## config.mk

```make
export PLATFORM = asap7
export DESIGN_NAME = l2cache_axi_bridge
export DESIGN_NICKNAME = d
export VERILOG_FILES = /design/src/rtl/l2cache_axi_bridge.sv
export SDC_FILE = /design/constraint.sdc
export NUM_CORES = 1
export LEC_CHECK = 0
export BUFFER_PORTS_ARGS = -buffer_cell BUFx2_ASAP7_75t_R
export CAP_MARGIN = 5
export CORE_ASPECT_RATIO = 0.9
export CORE_MARGIN = 2
export CORE_UTILIZATION = 53
export CORNER = BC
export DETAILED_ROUTE_END_ITERATION = 10
export PLACE_DENSITY = 0.8
export SETUP_SLACK_MARGIN = 40.0
export SYNTH_ARGS = -nofsm -noshare
export SYNTH_HDL_FRONTEND = slang
export SYNTH_SLANG_ARGS = --single-unit
```

## constraint.sdc

```tcl
# times in ps, capacitances in fF
create_clock -name clk -period 230 [get_ports clk]
set_input_delay 11.5 -clock clk [delete_from_list [all_inputs] [get_ports clk]]
set_output_delay 11.5 -clock clk [all_outputs]
set_load 0.5 [all_outputs]
```

## src/rtl/l2cache_axi_bridge.sv

```systemverilog
// l2cache_axi_bridge
//   Memory-side responder for the L2 cache line interface. Each accepted
//   request becomes one AXI4 INCR burst of (1<<offset_width) 32-bit beats.
//   Reads gather a whole line into the line buffer. Writes stream a latched
//   victim line. Only one transaction is in flight at a time.
//
// Ports
//   clk, rstn                     clock, asynchronous active-low reset
//   l2cache_mem_req_r/_w          cache read / write request
//   addr_l2cache_mem_r/_w         line-aligned read / write address
//   dout_l2cache_mem              write line (word 0 in bits [31:0])
//   l2cache_mem_wstrb             byte strobe applied to every write beat
//   mem_l2cache_addrOK_r/_w       one-cycle request-accepted pulses
//   din_mem_l2cache               read line to the cache
//   mem_l2cache_dataOK            read data valid / write complete
//   l2cache_mem_rdy               cache accepts dataOK
//   ar*/r*/aw*/w*/b*              AXI4 master channels
//
// offset_width must be at least 1.
module l2cache_axi_bridge #(
  parameter int unsigned offset_width = 2,
  parameter logic [3:0]  axi_id       = 4'd0
) (
  input  logic                                 clk,
  input  logic                                 rstn,
  // cache read request
  input  logic                                 l2cache_mem_req_r,
  input  logic [31:0]                          addr_l2cache_mem_r,
  output logic                                 mem_l2cache_addrOK_r,
  // cache write request
  input  logic                                 l2cache_mem_req_w,
  input  logic [31:0]                          addr_l2cache_mem_w,
  input  logic [32*(1<<offset_width)-1:0]      dout_l2cache_mem,
  input  logic [3:0]                           l2cache_mem_wstrb,
  output logic                                 mem_l2cache_addrOK_w,
  // cache response
  output logic [32*(1<<offset_width)-1:0]      din_mem_l2cache,
  output logic                                 mem_l2cache_dataOK,
  input  logic                                 l2cache_mem_rdy,
  // AXI AR
  output logic [3:0]                           arid,
  output logic [31:0]                          araddr,
  output logic [7:0]                           arlen,
  output logic [2:0]                           arsize,
  output logic [1:0]                           arburst,
  output logic                                 arvalid,
  input  logic                                 arready,
  // AXI R
  input  logic [3:0]                           rid,
  input  logic [31:0]                          rdata,
  input  logic [1:0]                           rresp,
  input  logic                                 rlast,
  input  logic                                 rvalid,
  output logic                                 rready,
  // AXI AW
  output logic [3:0]                           awid,
  output logic [31:0]                          awaddr,
  output logic [7:0]                           awlen,
  output logic [2:0]                           awsize,
  output logic [1:0]                           awburst,
  output logic                                 awvalid,
  input  logic                                 awready,
  // AXI W
  output logic [31:0]                          wdata,
  output logic [3:0]                           wstrb,
  output logic                                 wlast,
  output logic                                 wvalid,
  input  logic                                 wready,
  // AXI B
  input  logic [3:0]                           bid,
  input  logic [1:0]                           bresp,
  input  logic                                 bvalid,
  output logic                                 bready
);

  localparam int unsigned BEATS = 1 << offset_width;
  localparam logic [offset_width-1:0] LAST = '1;

  typedef enum logic [2:0] {
    IDLE,
    AR,
    R,
    AW,
    W,
    B,
    RESP
  } state_t;

  state_t                        state;
  logic [offset_width-1:0]       cnt;
  logic [31:0]                   addr_q;
  logic [3:0]                    strb_q;
  logic [BEATS-1:0][31:0]        line_buf;
  logic [BEATS-1:0][31:0]        wline;

  // Response IDs and status codes are not inspected.
  logic unused_inputs;
  assign unused_inputs = ^{rid, rresp, bid, bresp};

  // Fixed burst shape
  assign arid    = axi_id;
  assign awid    = axi_id;
  assign arlen   = 8'(BEATS - 1);
  assign awlen   = 8'(BEATS - 1);
  assign arsize  = 3'b010;
  assign awsize  = 3'b010;
  assign arburst = 2'b01;
  assign awburst = 2'b01;

  assign araddr          = addr_q;
  assign awaddr          = addr_q;
  assign wstrb           = strb_q;
  assign wdata           = wline[cnt];
  assign wlast           = wvalid && (cnt == LAST);
  assign din_mem_l2cache = line_buf;

  always_ff @(posedge clk or negedge rstn) begin
    if (!rstn) begin
      state                <= IDLE;
      cnt                  <= '0;
      addr_q               <= '0;
      strb_q               <= '0;
      line_buf             <= '0;
      wline                <= '0;
      mem_l2cache_addrOK_r <= 1'b0;
      mem_l2cache_addrOK_w <= 1'b0;
      mem_l2cache_dataOK   <= 1'b0;
      arvalid              <= 1'b0;
      rready               <= 1'b0;
      awvalid              <= 1'b0;
      wvalid               <= 1'b0;
      bready               <= 1'b0;
    end else begin
      case (state)
        IDLE: begin
          // write wins when both requests are present
          if (l2cache_mem_req_w) begin
            addr_q               <= addr_l2cache_mem_w;
            wline                <= dout_l2cache_mem;
            strb_q               <= l2cache_mem_wstrb;
            mem_l2cache_addrOK_w <= 1'b1;
            awvalid              <= 1'b1;
            state                <= AW;
          end else if (l2cache_mem_req_r) begin
            addr_q               <= addr_l2cache_mem_r;
            mem_l2cache_addrOK_r <= 1'b1;
            arvalid              <= 1'b1;
            state                <= AR;
          end
        end

        AR: begin
          mem_l2cache_addrOK_r <= 1'b0;
          if (arready) begin
            arvalid <= 1'b0;
            rready  <= 1'b1;
            cnt     <= '0;
            state   <= R;
          end
        end

        R: begin
          if (rvalid) begin
            line_buf[cnt] <= rdata;
            cnt           <= cnt + 1'b1;
            // rlast ends the burst regardless of how many beats arrived
            if (rlast) begin
              rready             <= 1'b0;
              mem_l2cache_dataOK <= 1'b1;
              state              <= RESP;
            end
          end
        end

        AW: begin
          mem_l2cache_addrOK_w <= 1'b0;
          if (awready) begin
            awvalid <= 1'b0;
            wvalid  <= 1'b1;
            cnt     <= '0;
            state   <= W;
          end
        end

        W: begin
          if (wready) begin
            cnt <= cnt + 1'b1;
            if (cnt == LAST) begin
              wvalid <= 1'b0;
              bready <= 1'b1;
              state  <= B;
            end
          end
        end

        B: begin
          if (bvalid) begin
            bready             <= 1'b0;
            mem_l2cache_dataOK <= 1'b1;
            state              <= RESP;
          end
        end

        RESP: begin
          if (l2cache_mem_rdy) begin
            mem_l2cache_dataOK <= 1'b0;
            state              <= IDLE;
          end
        end

        default: state <= IDLE;
      endcase
    end
  end

endmodule
```

## asap7_excerpts/config.mk

```make
# From asap7/config.mk (excerpt)
# A value set with ?= is a default, which the design's own settings replace.
export DONT_USE_CELLS          = *x1p*_ASAP7* *xp*_ASAP7*
export DONT_USE_CELLS          += SDF* ICG*
export PLACE_DENSITY ?= 0.60
export MIN_ROUTING_LAYER       ?= M2
export MIN_CLK_ROUTING_LAYER   ?= M4
export MAX_ROUTING_LAYER       ?= M7
```

## asap7_excerpts/tech.lef

```lef
# From asap7/lef/asap7_tech_1x_201209.lef (excerpt)
LAYER M1
  TYPE ROUTING ;
  DIRECTION VERTICAL ;
  PITCH 0.036 ;
  WIDTH 0.018 ;
END M1
LAYER M2
  TYPE ROUTING ;
  DIRECTION HORIZONTAL ;
  WIDTH 0.018 ;
  PITCH 0.045 0.036 ;
END M2
LAYER M3
  TYPE ROUTING ;
  DIRECTION VERTICAL ;
  PITCH 0.036 ;
  WIDTH 0.018 ;
END M3
LAYER M4
  TYPE ROUTING ;
  DIRECTION HORIZONTAL ;
  PITCH 0.048 ;
  WIDTH 0.024 ;
END M4
LAYER M5
  TYPE ROUTING ;
  DIRECTION VERTICAL ;
  PITCH 0.048 ;
  WIDTH 0.024 ;
END M5
LAYER M6
  TYPE ROUTING ;
  DIRECTION HORIZONTAL ;
  PITCH 0.064 ;
  WIDTH 0.032 ;
END M6
LAYER M7
  TYPE ROUTING ;
  DIRECTION VERTICAL ;
  PITCH 0.064 ;
  WIDTH 0.032 ;
  TYPE ROUTING ;
  DIRECTION VERTICAL ;
END M7
# From asap7/lef/asap7sc7p5t_28_R_1x_220121a.lef (excerpt)
SITE asap7sc7p5t
  CLASS CORE ;
  SIZE 0.054 BY 0.270 ;
END asap7sc7p5t
```

## asap7_excerpts/setRC.tcl

```tcl
# From asap7/setRC.tcl (excerpt)
# kohm/um and fF/um, for estimates until the routed wires are extracted.
set_layer_rc -layer M2 -resistance 4.62311E-02 -capacitance 1.84542E-01
set_layer_rc -layer M3 -resistance 3.63251E-02 -capacitance 1.53955E-01
set_layer_rc -layer M4 -resistance 2.03083E-02 -capacitance 1.89434E-01
set_layer_rc -layer M5 -resistance 1.93005E-02 -capacitance 1.71593E-01
set_layer_rc -layer M6 -resistance 1.18619E-02 -capacitance 1.76146E-01
set_layer_rc -layer M7 -resistance 1.25311E-02 -capacitance 1.47030E-01
set_wire_rc -signal -resistance 3.23151E-02 -capacitance 1.73323E-01
set_wire_rc -clock -resistance 5.13971E-02 -capacitance 1.44549E-01
```

## asap7_excerpts/cells.lib

```liberty
/* Excerpt of the cell library that the flow read, with its values unchanged. It holds, for a
   selection of cell families, the type with the most instances after synthesis of run 1. Some cells
   of the worst setup path after layout of run 1 are included. Some of that path's arcs have their
   delay table, with only the index points near the path's slews and loads. Where several tables fit
   an arc's edges, the slowest sets its delay; tables that set no delay on this path are left out.
   Units and nominal conditions, the same in each file, are given once. Other cells, attributes and
   tables are omitted. */
/* asap7/lib/NLDM/asap7sc7p5t_AO_RVT_FF_nldm_211120.lib.gz */
library (asap7sc7p5t_AO_RVT_FF_nldm_211120) {
  delay_model : table_lookup;
  capacitive_load_unit (1,ff);
  leakage_power_unit : "1pW";
  time_unit : "1ps";
  voltage_unit : "1V";
  nom_temperature : 0;
  nom_voltage : 0.77;
  operating_conditions (PVT_0P77V_0C) {
    process : 1;
    temperature : 0;
    voltage : 0.77;
  }
  lu_table_template (delay_template_7x7_x1) {
    variable_1 : input_net_transition;
    variable_2 : total_output_net_capacitance;
  }
  cell (AO21x1_ASAP7_75t_R) {
    area : 0.08748;
    leakage_power () {
      value : 82.0151;
    }
    pin (Y) {
      direction : output;
      function : "(A1 * A2) + (B)";
      timing () {
        related_pin : "B";
        timing_sense : positive_unate;
        timing_type : combinational;
        when : "(!A1 * A2)";
        cell_fall (delay_template_7x7_x1) {
          index_1 ("10, 20, 40");
          index_2 ("1.44, 2.88");
          values ( \
            "18.2854, 22.0666", \
            "20.3957, 24.1997", \
            "23.7052, 27.5874" \
          );
        }
      }
    }
    pin (A1) {
      direction : input;
      capacitance : 0.620008;
    }
    pin (A2) {
      direction : input;
      capacitance : 0.634173;
    }
    pin (B) {
      direction : input;
      capacitance : 0.634463;
    }
  }
}
/* asap7/lib/NLDM/asap7sc7p5t_INVBUF_RVT_FF_nldm_220122.lib.gz */
library (asap7sc7p5t_INVBUF_RVT_FF_nldm_211120) {
  lu_table_template (delay_template_7x7_x1) {
    variable_1 : input_net_transition;
    variable_2 : total_output_net_capacitance;
  }
  cell (BUFx16f_ASAP7_75t_R) {
    area : 0.32076;
    pin (Y) {
      direction : output;
      function : "A";
      timing () {
        related_pin : "A";
        timing_sense : positive_unate;
        timing_type : combinational;
        cell_fall (delay_template_7x7_x1) {
          index_1 ("10, 20, 40");
          index_2 ("11.52, 23.04");
          values ( \
            "17.0879, 19.6877", \
            "20.2969, 22.8944", \
            "25.4701, 28.1617" \
          );
        }
      }
    }
    pin (A) {
      direction : input;
      capacitance : 2.5975;
    }
  }
  cell (BUFx3_ASAP7_75t_R) {
    area : 0.08748;
    pin (Y) {
      direction : output;
      function : "A";
      timing () {
        related_pin : "A";
        timing_sense : positive_unate;
        timing_type : combinational;
        cell_fall (delay_template_7x7_x1) {
          index_1 ("5, 10, 20");
          index_2 ("1.44, 2.88, 5.76");
          values ( \
            "12.1753, 13.7857, 16.5021", \
            "13.7892, 15.4008, 18.1104", \
            "16.8735, 18.4813, 21.196" \
          );
        }
      }
    }
    pin (A) {
      direction : input;
      capacitance : 0.693513;
    }
  }
  cell (BUFx6f_ASAP7_75t_R) {
    area : 0.1458;
    pin (Y) {
      direction : output;
      function : "A";
      timing () {
        related_pin : "A";
        timing_sense : positive_unate;
        timing_type : combinational;
        cell_fall (delay_template_7x7_x1) {
          index_1 ("5, 10, 20");
          index_2 ("11.52, 23.04, 46.08");
          values ( \
            "16.0337, 20.8956, 30.1405", \
            "17.745, 22.5971, 31.841", \
            "20.795, 25.6444, 34.9128" \
          );
        }
      }
    }
    pin (A) {
      direction : input;
      capacitance : 1.33316;
    }
  }
  cell (INVx1_ASAP7_75t_R) {
    area : 0.04374;
    leakage_power () {
      value : 32.6162;
    }
    pin (Y) {
      direction : output;
      function : "!A";
    }
    pin (A) {
      direction : input;
      capacitance : 0.683716;
    }
  }
}
/* asap7/lib/NLDM/asap7sc7p5t_OA_RVT_FF_nldm_211120.lib.gz */
library (asap7sc7p5t_OA_RVT_FF_nldm_211120) {
  lu_table_template (delay_template_7x7_x1) {
    variable_1 : input_net_transition;
    variable_2 : total_output_net_capacitance;
  }
  cell (OA211x2_ASAP7_75t_R) {
    area : 0.11664;
    pin (Y) {
      direction : output;
      function : "(A1 * B * C) + (A2 * B * C)";
      timing () {
        related_pin : "A1";
        timing_sense : positive_unate;
        timing_type : combinational;
        cell_fall (delay_template_7x7_x1) {
          index_1 ("10, 20, 40");
          index_2 ("1.44, 2.88, 5.76");
          values ( \
            "23.382, 26.1797, 30.7215", \
            "25.5373, 28.3181, 32.8476", \
            "29.6306, 32.4652, 37.0322" \
          );
        }
      }
    }
    pin (A1) {
      direction : input;
      capacitance : 0.541166;
    }
    pin (A2) {
      direction : input;
      capacitance : 0.570419;
    }
    pin (B) {
      direction : input;
      capacitance : 0.437017;
    }
    pin (C) {
      direction : input;
      capacitance : 0.447261;
    }
  }
}
/* asap7/lib/NLDM/asap7sc7p5t_SEQ_RVT_FF_nldm_220123.lib */
library (asap7sc7p5t_SEQ_RVT_FF_nldm_220123) {
  lu_table_template (delay_template_7x7) {
    variable_1 : input_net_transition;
    variable_2 : total_output_net_capacitance;
  }
  cell (DFFASRHQNx1_ASAP7_75t_R) {
    area : 0.37908;
    leakage_power () {
      value : 190.671;
    }
    pin (QN) {
      direction : output;
      function : "IQN";
      timing () {
        related_pin : "CLK";
        timing_sense : non_unate;
        timing_type : rising_edge;
        cell_fall (delay_template_7x7) {
          index_1 ("10, 20");
          index_2 ("0.72, 1.44");
          values ( \
            "38.0546, 41.9779", \
            "40.8568, 44.7739" \
          );
        }
      }
    }
    pin (CLK) {
      direction : input;
      capacitance : 0.503152;
    }
    pin (D) {
      direction : input;
      capacitance : 0.623429;
    }
    pin (RESETN) {
      direction : input;
      capacitance : 0.802909;
    }
    pin (SETN) {
      direction : input;
      capacitance : 1.16446;
    }
    ff (IQN,IQNN) {
      clear : "!SETN";
      clocked_on : "CLK";
      next_state : "!D";
      preset : "!RESETN";
    }
  }
}
```

# After elaboration in Yosys (flattened, before gate mapping)
# Index checks and enable logic that the tools add are counted.
[totals] romBits=0 ram_bits=0 latchBits=0 input_bits=251 memories=0 reg_bits=305 elab_cells=115 output_inout_bits=271
[op_classes] shift=0 mul=0 reduce_logical=24 bitwise=0 div=0 n_lt_le_gt_ge=2 muxes=49 addsub=1 eq_ne=19
[op_table] operator="bitwise mux 128 bit" n=1
[op_table] operator="2-to-1 mux 32 bit" n=4
[op_table] operator="binary-select mux 32 bit (select 2 bit)" n=1
[op_table] operator="demux 32 bit (select 2 bit)" n=1
[op_table] operator="2-to-1 mux 3 bit" n=10
[op_table] operator="inequality test 2 bit (second input constant)" n=11
[op_table] operator="case mux 3 bit (7 select lines)" n=1
[op_table] operator="2-to-1 mux 1 bit" n=18
[op_table] operator="AND reduction 4 bit" n=4
[op_table] operator="case mux 1 bit (2 select lines)" n=7
[op_table] operator="nonzero test 2 bit" n=6
[op_table] operator="AND reduction 5 bit" n=2
[op_table] operator="== test 3 bit (second input constant)" n=3
[op_table] operator="AND reduction 9 bit" n=1
[op_table] operator="2-to-1 mux 2 bit" n=4
[op_table] operator="case mux 2 bit (4 select lines)" n=1
[op_table] operator="AND reduction 2 bit" n=4
[op_table] operator="== test 3 x 2 -> 1 bit (second input constant)" n=2
[op_table] operator="AND reduction 3 bit" n=2
[op_table] operator="nonzero test 4 bit" n=1
[op_table] operator="== test 3 x 1 -> 1 bit (second input constant)" n=1
[op_table] operator="zero test 3 bit" n=1
[op_table] operator="< comparator 2 x 3 -> 1 bit (second input constant)" n=1
[op_table] operator="inequality test 3 bit (second input constant)" n=1
[op_table] operator="other kinds (6)" n=7

# Logic depth before layout (Yosys ltp)
# Gate-level depths: netlist of run 1.
[depth] ltp_word=5 depth_mapped=7

# Worst setup path before layout of run 1
# No wires, ideal clock.
[synth_path] path_kind="reg2reg" startpoint="register state[1]" endpoint="register line_buf, in the netlist din_mem_l2cache[100]" setup_ps=14.6 t_arrival_ps=176.8 path_slack_ps=38.6 required_time_ps=215.4 stages_incl_launch_ff=7 cell_sequence="DFFASRHQNx1 BUFx2 OR5x1 BUFx3 BUFx6f NAND2x1 OA21x2"
[synth_via] elab_chain_cells=2
[synth_lines] element="from (decl)" line="89" text="state_t state;"
[synth_lines] element="from (signal assigned)" line="119" text="state <= IDLE;"
[synth_lines] element="from (signal assigned)" line="143" text="state <= AW;"
[synth_lines] element="from (signal assigned)" line="148" text="state <= AR;"
[synth_lines] element="== test 3 x 2 -> 1 bit" line="134" text="case (state)"
[synth_lines] element="AND reduction 2 bit (no line)"
[synth_lines] element="to (signal, indexed assignment)" line="164" text="line_buf[cnt] <= rdata;"
[synth_lines] element="to (decl)" line="93" text="logic [BEATS-1:0][31:0] line_buf;"
# Every way passes these cells.
# A chain may end at the register's enable or synchronous reset.

# Worst setup path after layout of run 1
[layout_path] startpoint="register cnt[0]" endpoint="output port wdata[1]"
[layout_via] elab_chain_cells=2
[layout_lines] element="from (decl)" line="90" text="logic [offset_width-1:0] cnt;"
[layout_lines] element="from (signal assigned)" line="165" text="cnt <= cnt + 1'b1;"
[layout_lines] element="from (signal assigned)" line="187" text="cnt <= cnt + 1'b1;"
[layout_lines] element="binary-select mux 32 bit (select 2 bit)" line="113" text="assign wdata = wline[cnt];"
[layout_lines] element="2-to-1 mux 32 bit (not written as such)" line="113"
[layout_lines] element="to (decl)" line="64" text="output logic [31:0] wdata,"
# Every way passes these cells. The select of a mux whose other input is x is not followed.

# The excerpt's cells in the synthesized netlist of run 1
[synth_cell_usage] lib_cell="DFFASRHQNx1" n=305 area_um2=115.619
[synth_cell_usage] lib_cell="INVx1" n=247 area_um2=10.804
[synth_cell_usage] lib_cell="AO21x1" n=214 area_um2=18.721
[synth_cell_usage] lib_cell="OA211x2" n=66 area_um2=7.698
[synth_cell_usage] lib_cell="BUFx3" n=26 area_um2=2.274
[synth_cell_usage] lib_cell="BUFx6f" n=10 area_um2=1.458
[synth_cell_usage] lib_cell="types not in the excerpt (30)" n=697 area_um2=64.502
[synth_cell_usage] lib_cell="total" n=1565 area_um2=221.077

# Cell delays on the worst setup path of the routed design of run 1
# Loads are pin plus wire capacitance. Wire resistance can move a delay away from a plain table lookup.
[layout_launch] path_kind="reg2out" launch_clock_arrival_ps=66.3
[layout_arcs] lib_cell="DFFASRHQNx1" pins="CLK->QN" edge_in_out="rise->fall" wire_delay_in_ps=0.0 in_slew_ps=14.1 load_cap_fF=1.36 arc_delay_ps=42.7 t_out_ps=109.0
[layout_arcs] lib_cell="BUFx6f" pins="A->Y" edge_in_out="fall->fall" wire_delay_in_ps=0.1 in_slew_ps=18.5 load_cap_fF=16.05 arc_delay_ps=20.8 t_out_ps=129.9
[layout_arcs] lib_cell="BUFx3" pins="A->Y" edge_in_out="fall->fall" wire_delay_in_ps=0.7 in_slew_ps=19.3 load_cap_fF=3.96 arc_delay_ps=18.9 t_out_ps=149.4
[layout_arcs] lib_cell="BUFx16f" pins="A->Y" edge_in_out="fall->fall" wire_delay_in_ps=1.0 in_slew_ps=11.3 load_cap_fF=19.70 arc_delay_ps=17.3 t_out_ps=167.8
[layout_arcs] lib_cell="OA211x2" pins="A1->Y" edge_in_out="fall->fall" wire_delay_in_ps=7.2 in_slew_ps=26.1 load_cap_fF=1.23 arc_delay_ps=26.3 t_out_ps=201.3
[layout_arcs] lib_cell="AO21x1" pins="B->Y" edge_in_out="fall->fall" wire_delay_in_ps=0.2 in_slew_ps=10.6 load_cap_fF=2.10 arc_delay_ps=20.0 t_out_ps=221.5
[layout_arcs] lib_cell="BUFx3" pins="A->Y" edge_in_out="fall->fall" wire_delay_in_ps=0.3 in_slew_ps=14.1 load_cap_fF=0.75 arc_delay_ps=14.3 t_out_ps=236.1
[layout_capture] t_arrival_ps=236.2 required_time_ps=218.5 path_slack_ps=-17.7

==> impl_metrics.tcl, run 1 <==
set metrics [dict create \
    overflow 0 \
    grt_use_total 0.146 \
    worst_slack_ps -17.7 \
    yosysTopAreaCell "DFFASRHQNx1" \
    h-tree-depth 1 \
    ys_types 36 \
    numClockSinks 305 \
    synth_xor_area_frac 0.000725 \
    routabilityCongestion 0.592 \
    synth_fa_ha_area_frac 0 \
    grt_pass1_vias 19100 \
    final_hold_viol_count 0 \
    initial_core_util 0.538 \
    routed_via_density 7.36 \
    critPathSlowestCell "DFFASRHQNx1" \
    synth_comb_area_leader "compound AO/OA/AOI/OAI gates" \
    crit_path_max_fanout 23 \
    synth.avg_cell_area_um2 0.141 \
    die_area_um2 597 \
    grt_pass1_wl_um 11200 \
    clockBufferDepth 3 \
    grt_max_degree 68 \
    dieHeight_um 23.4 \
    io_buffers 475 \
    startpoint_type "flop" \
    required_ps 219 \
    yosys-top-cells-area "DFFASRHQNx1, AO21x1, NOR2x1, INVx1, BUFx2" \
    place_ws_ps 19.6 \
    first_iter_violations 673 \
    yosys_warnings 1 \
    critical-path-max-stage-delay_ps 43 \
    area.growth.synth_to_final_pct 61.3 \
    cp-end-kind "output port" \
    root_buffer "BUFx8" \
    nFillCells 1075 \
    io_pins 522 \
    cts_tree "built" \
    yosysTopAreaCellShare 0.523 \
    synthCells 1565 \
    min_path_type "input pin to async pin" \
    tns_ps -372 \
    regArea_um2 116 \
    synth_commonest_cells "DFFASRHQNx1, INVx1, AO21x1" \
    setup.worst_path.class "flop to output port" \
    synth-simple-area-share 0.159 \
    post-route-util 0.868 \
    antenna_cells 0 \
    path_cells "BUFx6f -> BUFx3 -> BUFx16f -> OA211x2 -> AO21x1 -> BUFx3" \
    place_inst 2403 \
    synth-compound-area-share 0.203 \
    relSlewSlack 0.0854 \
    setup_viol 35 \
    violations "negative setup slack" \
    routed_wl_um 10100 \
    drc 0 \
    num_rows 71 \
    synthFlopType "DFFASRHQNx1" \
    worst_path_most_repeated_cell "BUFx3" \
    ir_drop_uv 18900 \
    multi_input_area_um2 87.9 \
    die_x_um 25.5 \
    fmax_mhz 4040 \
    route.antenna.remaining_nets 0 \
    pwr_density_cell_mw_per_mm2 35300 \
    post-synth-top-count-cell "DFFASRHQNx1" \
    finalCriticalPeriod_ps 248 \
    cp.buffers_inverters 4 \
    clk_pin_slew_ps 15 \
    synth.yosys.seq_area_share 0.523 \
    p_leak_nw 200 \
    syn_area_um2 221 \
    status "complete, but fails checks" \
    core_um2 411 \
    vias 24700 \
    worst_pin_slew_ps 293 \
    drv_cap 0 \
    dr.pass1.iters 4 \
    wire_per_inst_um 3.01 \
    whs_ps 0.999 \
    synthArstFlopShare 1.00 \
    finalClockSkew_ps 7.90 \
    crit_family "buffers and inverters" \
    grt_setup_unrepaired "yes" \
    clock_latency_ps 68 \
    dpl.hpwl_um 4590 \
    drv_slew 0 \
    period_share 1.08 \
    arrival_ps 236 \
    fin_nets 3451 \
    synth_seq_cells 305 \
    numCtsBuffers 17 \
    drive_above_1_share 0.558 \
    layout.cells.non_filler 3352 \
]
path summary, 6_finish.rpt:
kind,start,to,slack [ps],cells after the start
setup / recovery,cnt[0],wdata[1],-18,6
hold / removal,rstn,wline[98],1,5
setup reg to reg,cnt[1],din_mem_l2cache[106],-1,8
hold reg to reg,araddr[31],araddr[31],39,1
max in group asynchronous,rstn,din_mem_l2cache[4],97,6
min in group clk,l2cache_mem_wstrb[1],wstrb[1],2,6
state kept, by name (all words and copies together) (netlist names):
| register | cells |
|---|---|
| araddr | 32 |
| arvalid | 1 |
| awvalid | 1 |
| bready | 1 |
| cnt | 2 |
| din_mem_l2cache | 128 |
| mem_l2cache_addrOK_r | 1 |
| mem_l2cache_addrOK_w | 1 |
| mem_l2cache_dataOK | 1 |
| rready | 1 |
| state | 3 |
| wline | 128 |
| wstrb | 4 |
| wvalid | 1 |
repair_timing:
| item | 4_1_cts | 5_1_grt |
|---|---|---|
| setup endpoints to repair | 321 | 286 |
| hold buffers | 495 | 341 |
| cloned | 15 | 28 |
| hold endpoints to repair | 407 | 170 |
| gates resized for setup | 162 | 134 |
| pin swaps | 13 | 49 |
| setup buffers | 23 | 18 |
layout by cell type (no fill, tap or decap), types with 3 or more instances in the layout:
master,n
TIELOx1,26
INVx3,3
AND2x2,3
BUFx6f,40
BUFx12f,29
AND3x4,5
AND3x1,38
BUFx3,57
BUFx16f,18
AOI21x1,34
OR3x1,7
NOR2x1,125
OA21x2,40
INVx2,3
BUFx4,3
BUFx2,1292
OAI21x1,35
AO21x2,56
NAND2x2,36
OA211x2,66
INVx1,242
TIEHIx1,313
AND2x4,3
NAND2x1,66
DFFASRHQNx1,305
BUFx4f,10
AND4x1,3
OR2x2,34
OR4x1,3
AO21x1,214
NOR2x2,67
BUFx8,7
cells by family after synthesis:
logic type             after synthesis
AO/OA/AOI/OAI                      449
XOR/XNOR                             1
buffers and inverters              413
flip-flops                         305
other                                2
AND/OR/NAND/NOR                    395
metal layers:
layer,vias to the layer above,global-route usage,wire (um)
M1,7828,-,-
M5,8,0.0546,782
M6,2,0,4
M4,714,0.0628,1940
M7,-,0,5
M3,3732,0.305,5090
M2,12400,0.292,2270
report_power, final:
group	leakage [nW]	internal [mW]	switching (mW)
Clock	6.18	0.728	0.754
Sequential	36.1	3.47	0.977
Combinational	158	3.63	3.02
Total	200	7.83	4.75
layout make-up:
class / instances / area share
inverters: 247 / 0.0306
multi-input cells: 852 / 0.246
tie cells: 339 / 0.0416
clock inverters: 6 / 0.00213
repair buffers: 1438 / 0.327
well taps: 142 / 0.0116
flip-flops and latches: 305 / 0.324
clock buffers: 23 / 0.0165
worst reg2reg max path: stages (launching register included):
cell and delay, ps:
DFFASRHQNx1 48, BUFx3 18, BUFx6f 14, BUFx6f 15, OR5x2 39, BUFx6f 18, BUFx12f 27, NAND2x2 18
OA21x2 16
through the flow:
step	area (um2)	total power [mW]
global placement	266	9.16
CTS	320	11.3
global route	357	12.8
floorplan	236	7.76
finish	357	12.6
detailed placement	266	9.24
No activity file was read; power rests on OpenSTA's default activity.
==> run 2, diff against run 1 <==
CORE_UTILIZATION = 54   (was 53)
CTS_BUF_LIST = BUFx8_ASAP7_75t_R   (was default)
PLACE_DENSITY = 0.81   (was 0.8)
SKIP_LAST_GASP = 1   (was default)
==> run 2 against run 1 <==
Effect of this change:
- the flow still finishes with violations (negative setup slack)
- die area decreased by 1.5%
- worst setup slack improved by 0.93 ps
- fmax rose by 0.38%
- sequential share of layout area fell by 0.88 points
- final cell count increased by 2.2%
- wire length grew 8.2%
- largest power group unchanged
- register-to-register slack gained 12 ps
- non-clock buffer count increased by 38
- first-iteration DRC count shrank 5.9%
- count of clock-buffer cells in the layout up 26
==> impl_metrics.tcl, run 2 (synthesis results as in run 1) <==
set metrics [dict create \
    place_inst 2403 \
    power.total_mw 13.1 \
    fmax_mhz 4050 \
    post-route-util 0.911 \
    grt_use_total 0.155 \
    worst_pin_slew_ps 190 \
    startpoint_type "flop" \
    drive_above_1_share 0.559 \
    r2r_cells 8 \
    nFillCells 920 \
    grt_max_degree 78 \
    swShare 0.374 \
    wire_per_inst_um 3.19 \
    regArea_um2 116 \
    drv_slew 0 \
    final_common_cell "BUFx2" \
    grt_setup_unrepaired "yes" \
    h-tree-depth 2 \
    clock_power_share 0.135 \
    numCtsBuffers 36 \
    topRoutingLayerUsed "M7" \
    ir_drop_uv 17500 \
    num_rows 70 \
    layout.cells.non_filler 3427 \
    drt-m2-wl_um 2360 \
    power.internal_mw 8.22 \
    seqPwrFrac 0.340 \
    reg2reg_from "cnt[1]" \
    period_share 1.07 \
    pwr_density_cell_mw_per_mm2 35800 \
    antenna_cells 0 \
    power_frac_comb 0.525 \
    die_x_um 25.3 \
    cp-end-kind "output port" \
    finalCriticalPeriod_ps 247 \
    crit_path_max_fanout 14 \
    clk_pin_slew_ps 14 \
    crit_path_start "cnt[0]" \
    dpl.hpwl_um 4620 \
    routed_via_density 7.49 \
    io_buffers 475 \
    area.growth.synth_to_final_pct 65.8 \
    final_hold_viol_count 0 \
    tns_ps -195 \
    worst_slack_ps -16.7 \
    final_cell_mix "BUFx2, TIEHIx1, DFFASRHQNx1" \
    overflow 0 \
    p_sw_mw 4.91 \
    holdCritStartpoint "addr_l2cache_mem_r[21]" \
    status "complete, but fails checks" \
    min_path_type "input pin to flop" \
    m3_length_um 5380 \
    drv_cap 0 \
    violations "negative setup slack" \
    drc 0 \
    routed_wl_um 10900 \
    numClockSinks 305 \
    arrival_ps 235 \
    holdPathStages 6 \
    grt_pass1_wl_um 11500 \
    setup_viol 30 \
    fin_nets 3512 \
    routabilityCongestion 0.595 \
    clockBufferDepth 3 \
    clock_latency_ps 64 \
    die_area_um2 587 \
    route.antenna.remaining_nets 0 \
    vias 25700 \
    grt_pass1_vias 19500 \
    timing.rr.end "din_mem_l2cache[98]" \
    relSlewSlack 0.406 \
    first_iter_violations 633 \
    core_um2 402 \
    initial_core_util 0.550 \
    root_buffer "BUFx8" \
    dr.pass1.iters 5 \
    setup.worst_path.class "flop to output port" \
    dieHeight_um 23.2 \
    p_leak_nw 214 \
    io_pins 522 \
    reg2reg_setup_slack_ps 11 \
    finalClockSkew_ps 3.72 \
    required_ps 219 \
    cts_tree "built" \
    multi_input_area_um2 87.5 \
    wl_m4_um 2150 \
    worstHoldEndpoint "araddr[21]" \
    place_ws_ps 23.5 \
]
==> run 2: layer usage <==
layer | vias up | GRT usage
M1 | 7972 | -
M2 | 12800 | 0.301
M3 | 4094 | 0.326
M4 | 782 | 0.0763
M5 | 28 | 0.0585
M6 | 8 | 0
M7 | - | 0
==> run 2: final cells by class <==
type,count,share of cell area
multi-input cells,856,0.239
tie cells,339,0.0405
flip-flops and latches,305,0.315
well taps,140,0.0111
clock buffers,49,0.0234
inverters,247,0.0298
clock inverters,15,0.00191
repair buffers,1476,0.339
==> run 2: worst max-delay path, cell delays in order (launching register included) <==
cell	delay, ps
DFFASRHQNx1	46
BUFx6f	19
BUFx10	20
OR2x2	24
OAI21x1	9
AO21x1	19
BUFx2	16
==> run 2: timing repair <==
item,4_1_cts,5_1_grt
endpoints found under the setup margin,312,319
gates cloned,21,56
hold endpoints to repair,378,133
pin swaps,27,45
hold buffers,503,318
setup buffers,23,39
==> run 2: power groups by stage <==
stage	sequential [mW]	combinational (mW)	clock (mW)
floorplan	4.16	3.59	0
global placement	4.26	4.89	0
detailed placement	4.28	4.95	0
CTS	4.24	5.61	1.69
global route	4.47	7.02	1.79
finish	4.46	6.89	1.77
==> run 2: how the worst max path moves through the flow <==
stage               slack, ps                   end
finish                    -17             wdata[27]
global route              -18             wdata[27]
CTS                        -1             wdata[14]
detailed placement         23   din_mem_l2cache[82]
global placement           26  din_mem_l2cache[100]
floorplan                  41              state[0]
==> run 2: metrics by stage <==
| stage | area [um2] | hold slack [ps] |
|---|---|---|
| finish | 366 | 1.08 |
| global route | 366 | 0.556 |
| CTS | 322 | -28.5 |
| detailed placement | 266 | 26.0 |
| global placement | 266 | 25.6 |
| floorplan | 236 | -5.40 |
==> run 3, diff against run 2 <==
CORE_ASPECT_RATIO = 2   (was 0.9)
CTS_CLUSTER_DIAMETER = 40   (was default)
==> run 3 against run 2 <==
Effect of this change:
- the flow finishes with violations (negative hold slack, negative setup slack)
- global-route usage decreased by 0.59 points
- final cell count increased by 0.79%
- wire length down 9.4%
- register-to-register slack lost 24 ps
- critical endpoint is now wdata[16]
==> impl_metrics.tcl, run 3 (synthesis results as in run 1) <==
set metrics [dict create \
    numCtsBuffers 31 \
    violations "negative hold slack, negative setup slack" \
    drv_slew 0 \
    die_area_um2 597 \
    routabilityCongestion 0.582 \
    setup_viol 65 \
    ir_drop_uv 11400 \
    route.antenna.remaining_nets 0 \
    root_buffer "BUFx8" \
    overflow 0 \
    io_pins 522 \
    first_iter_violations 603 \
    whs_ps -0.803 \
    power_frac_comb 0.521 \
    clock_power_share 0.125 \
    numClockSinks 305 \
    routed_via_density 7.14 \
    final_cell_mix "BUFx2, TIEHIx1, DFFASRHQNx1" \
    drive_above_1_share 0.543 \
    wire_per_inst_um 2.87 \
    antenna_cells 0 \
    wl_m4_um 2000 \
    p_leak_nw 197 \
    drc 0 \
    grt_setup_unrepaired "yes" \
    initial_core_util 0.549 \
    drt-m2-wl_um 2520 \
    startpoint_type "flop" \
    arrival_ps 234 \
    clk_pin_slew_ps 14 \
    cts_tree "built" \
    area.growth.synth_to_final_pct 61.5 \
    power.internal_mw 7.79 \
    finalCriticalPeriod_ps 246 \
    final_hold_viol_count 1 \
    grt_use_total 0.149 \
    status "complete, but fails checks" \
    clockBufferDepth 3 \
    grt_max_degree 54 \
    dieHeight_um 32.6 \
    drv_cap 0 \
    dr.pass1.iters 4 \
    dpl.hpwl_um 4540 \
    cp-end-kind "output port" \
    io_buffers 475 \
    pwr_density_cell_mw_per_mm2 34700 \
    swShare 0.372 \
    p_sw_mw 4.61 \
    final_cell_area_um2 357 \
    worst_slack_ps -15.6 \
    relSlewSlack 0.271 \
    num_rows 105 \
    grt_pass1_vias 19300 \
    fin_nets 3473 \
    final_common_cell "BUFx2" \
    period_share 1.07 \
    post-route-util 0.887 \
    required_ps 219 \
    clock_latency_ps 66 \
    routed_wl_um 9900 \
    core_um2 403 \
    r2r_cells 9 \
    crit_path_max_fanout 11 \
    vias 24700 \
    min_path_type "input pin to flop" \
    grt_pass1_wl_um 11500 \
    placed_area_um2 269 \
    seqPwrFrac 0.354 \
    fmax_mhz 4070 \
    m3_length_um 4830 \
    holdPathStages 6 \
    worst_pin_slew_ps 233 \
    finalClockSkew_ps 4.68 \
    setup.worst_path.class "flop to output port" \
    h-tree-depth 1 \
    die_x_um 18.3 \
]
[run 3: cell types whose count changed in the layout (fill, tap and decap cells not counted), sizes merged]
cell     before   now
AND2         12     9
AND3         44    42
BUF        1525  1487
CKINVDC       0     1
INV         262   261
[run 3: stage by stage]
| stage | cells | total power, mW | setup TNS (ps) | setup slack [ps] |
|---|---|---|---|---|
| after floorplan | 1902 | 7.76 | 0 | 41.5 |
| after global placement | 2475 | 9.16 | 0 | 24.6 |
| after detailed placement | 2475 | 9.24 | 0 | 20.6 |
| after CTS | 3080 | 11.3 | -263 | -8.13 |
| after global routing | 3454 | 12.6 | -779 | -20.9 |
| final | 3454 | 12.4 | -566 | -15.6 |
[run 3: cell type report]
type	count	area, um2
inverters	247	10.9
well taps	210	6.12
multi-input cells	851	84.6
clock buffers	40	7.00
fillers	1038	45.6
clock inverters	15	0.991
flip-flops and latches	305	116
tie cells	339	14.8
repair buffers	1447	117
[run 3: repair_timing]
action / CTS / global route
cloned: 19 / 27
setup buffers: 17 / 28
resized for setup: 89 / 128
setup endpoints to repair: 303 / 271
hold buffers: 514 / 319
endpoints found under the hold margin: 385 / 168
pin swaps: 13 / 22
[run 3: worst paths after layout]
check,from,endpoint,slack [ps]
setup / recovery,cnt[0],wdata[16],-16
hold / removal,addr_l2cache_mem_r[0],araddr[0],-0.8
setup reg to reg,cnt[0],din_mem_l2cache[119],-12
hold reg to reg,araddr[26],araddr[26],41
max in group asynchronous,rstn,araddr[11],123
min in group asynchronous,rstn,wline[14],6
[run 3: routing by layer]
metal / global-route usage / vias up / share of wire
M5: 0.0357 / 6 / 0.055
M6: 0 / 6 / 0.00010
M1: - / 7883 / -
M4: 0.0707 / 483 / 0.20
M3: 0.313 / 3768 / 0.49
M2: 0.311 / 12500 / 0.25
M7: 0 / - / 0.00091
[run 3: power groups by stage]
stage | Combinational [mW] | Sequential [mW] | Clock, mW
finish | 6.46 | 4.39 | 1.55
global route | 6.61 | 4.41 | 1.59
CTS | 5.57 | 4.22 | 1.50
detailed placement | 4.96 | 4.27 | 0
global placement | 4.90 | 4.25 | 0
floorplan | 3.59 | 4.16 | 0
[run 3: worst max-delay path, cell delays in order (launching register included)]
cell         delay (ps)
DFFASRHQNx1          46
BUFx6f               20
BUFx4f               24
NAND2x1               9
OA211x2              27
AO21x1               19
BUFx2                15
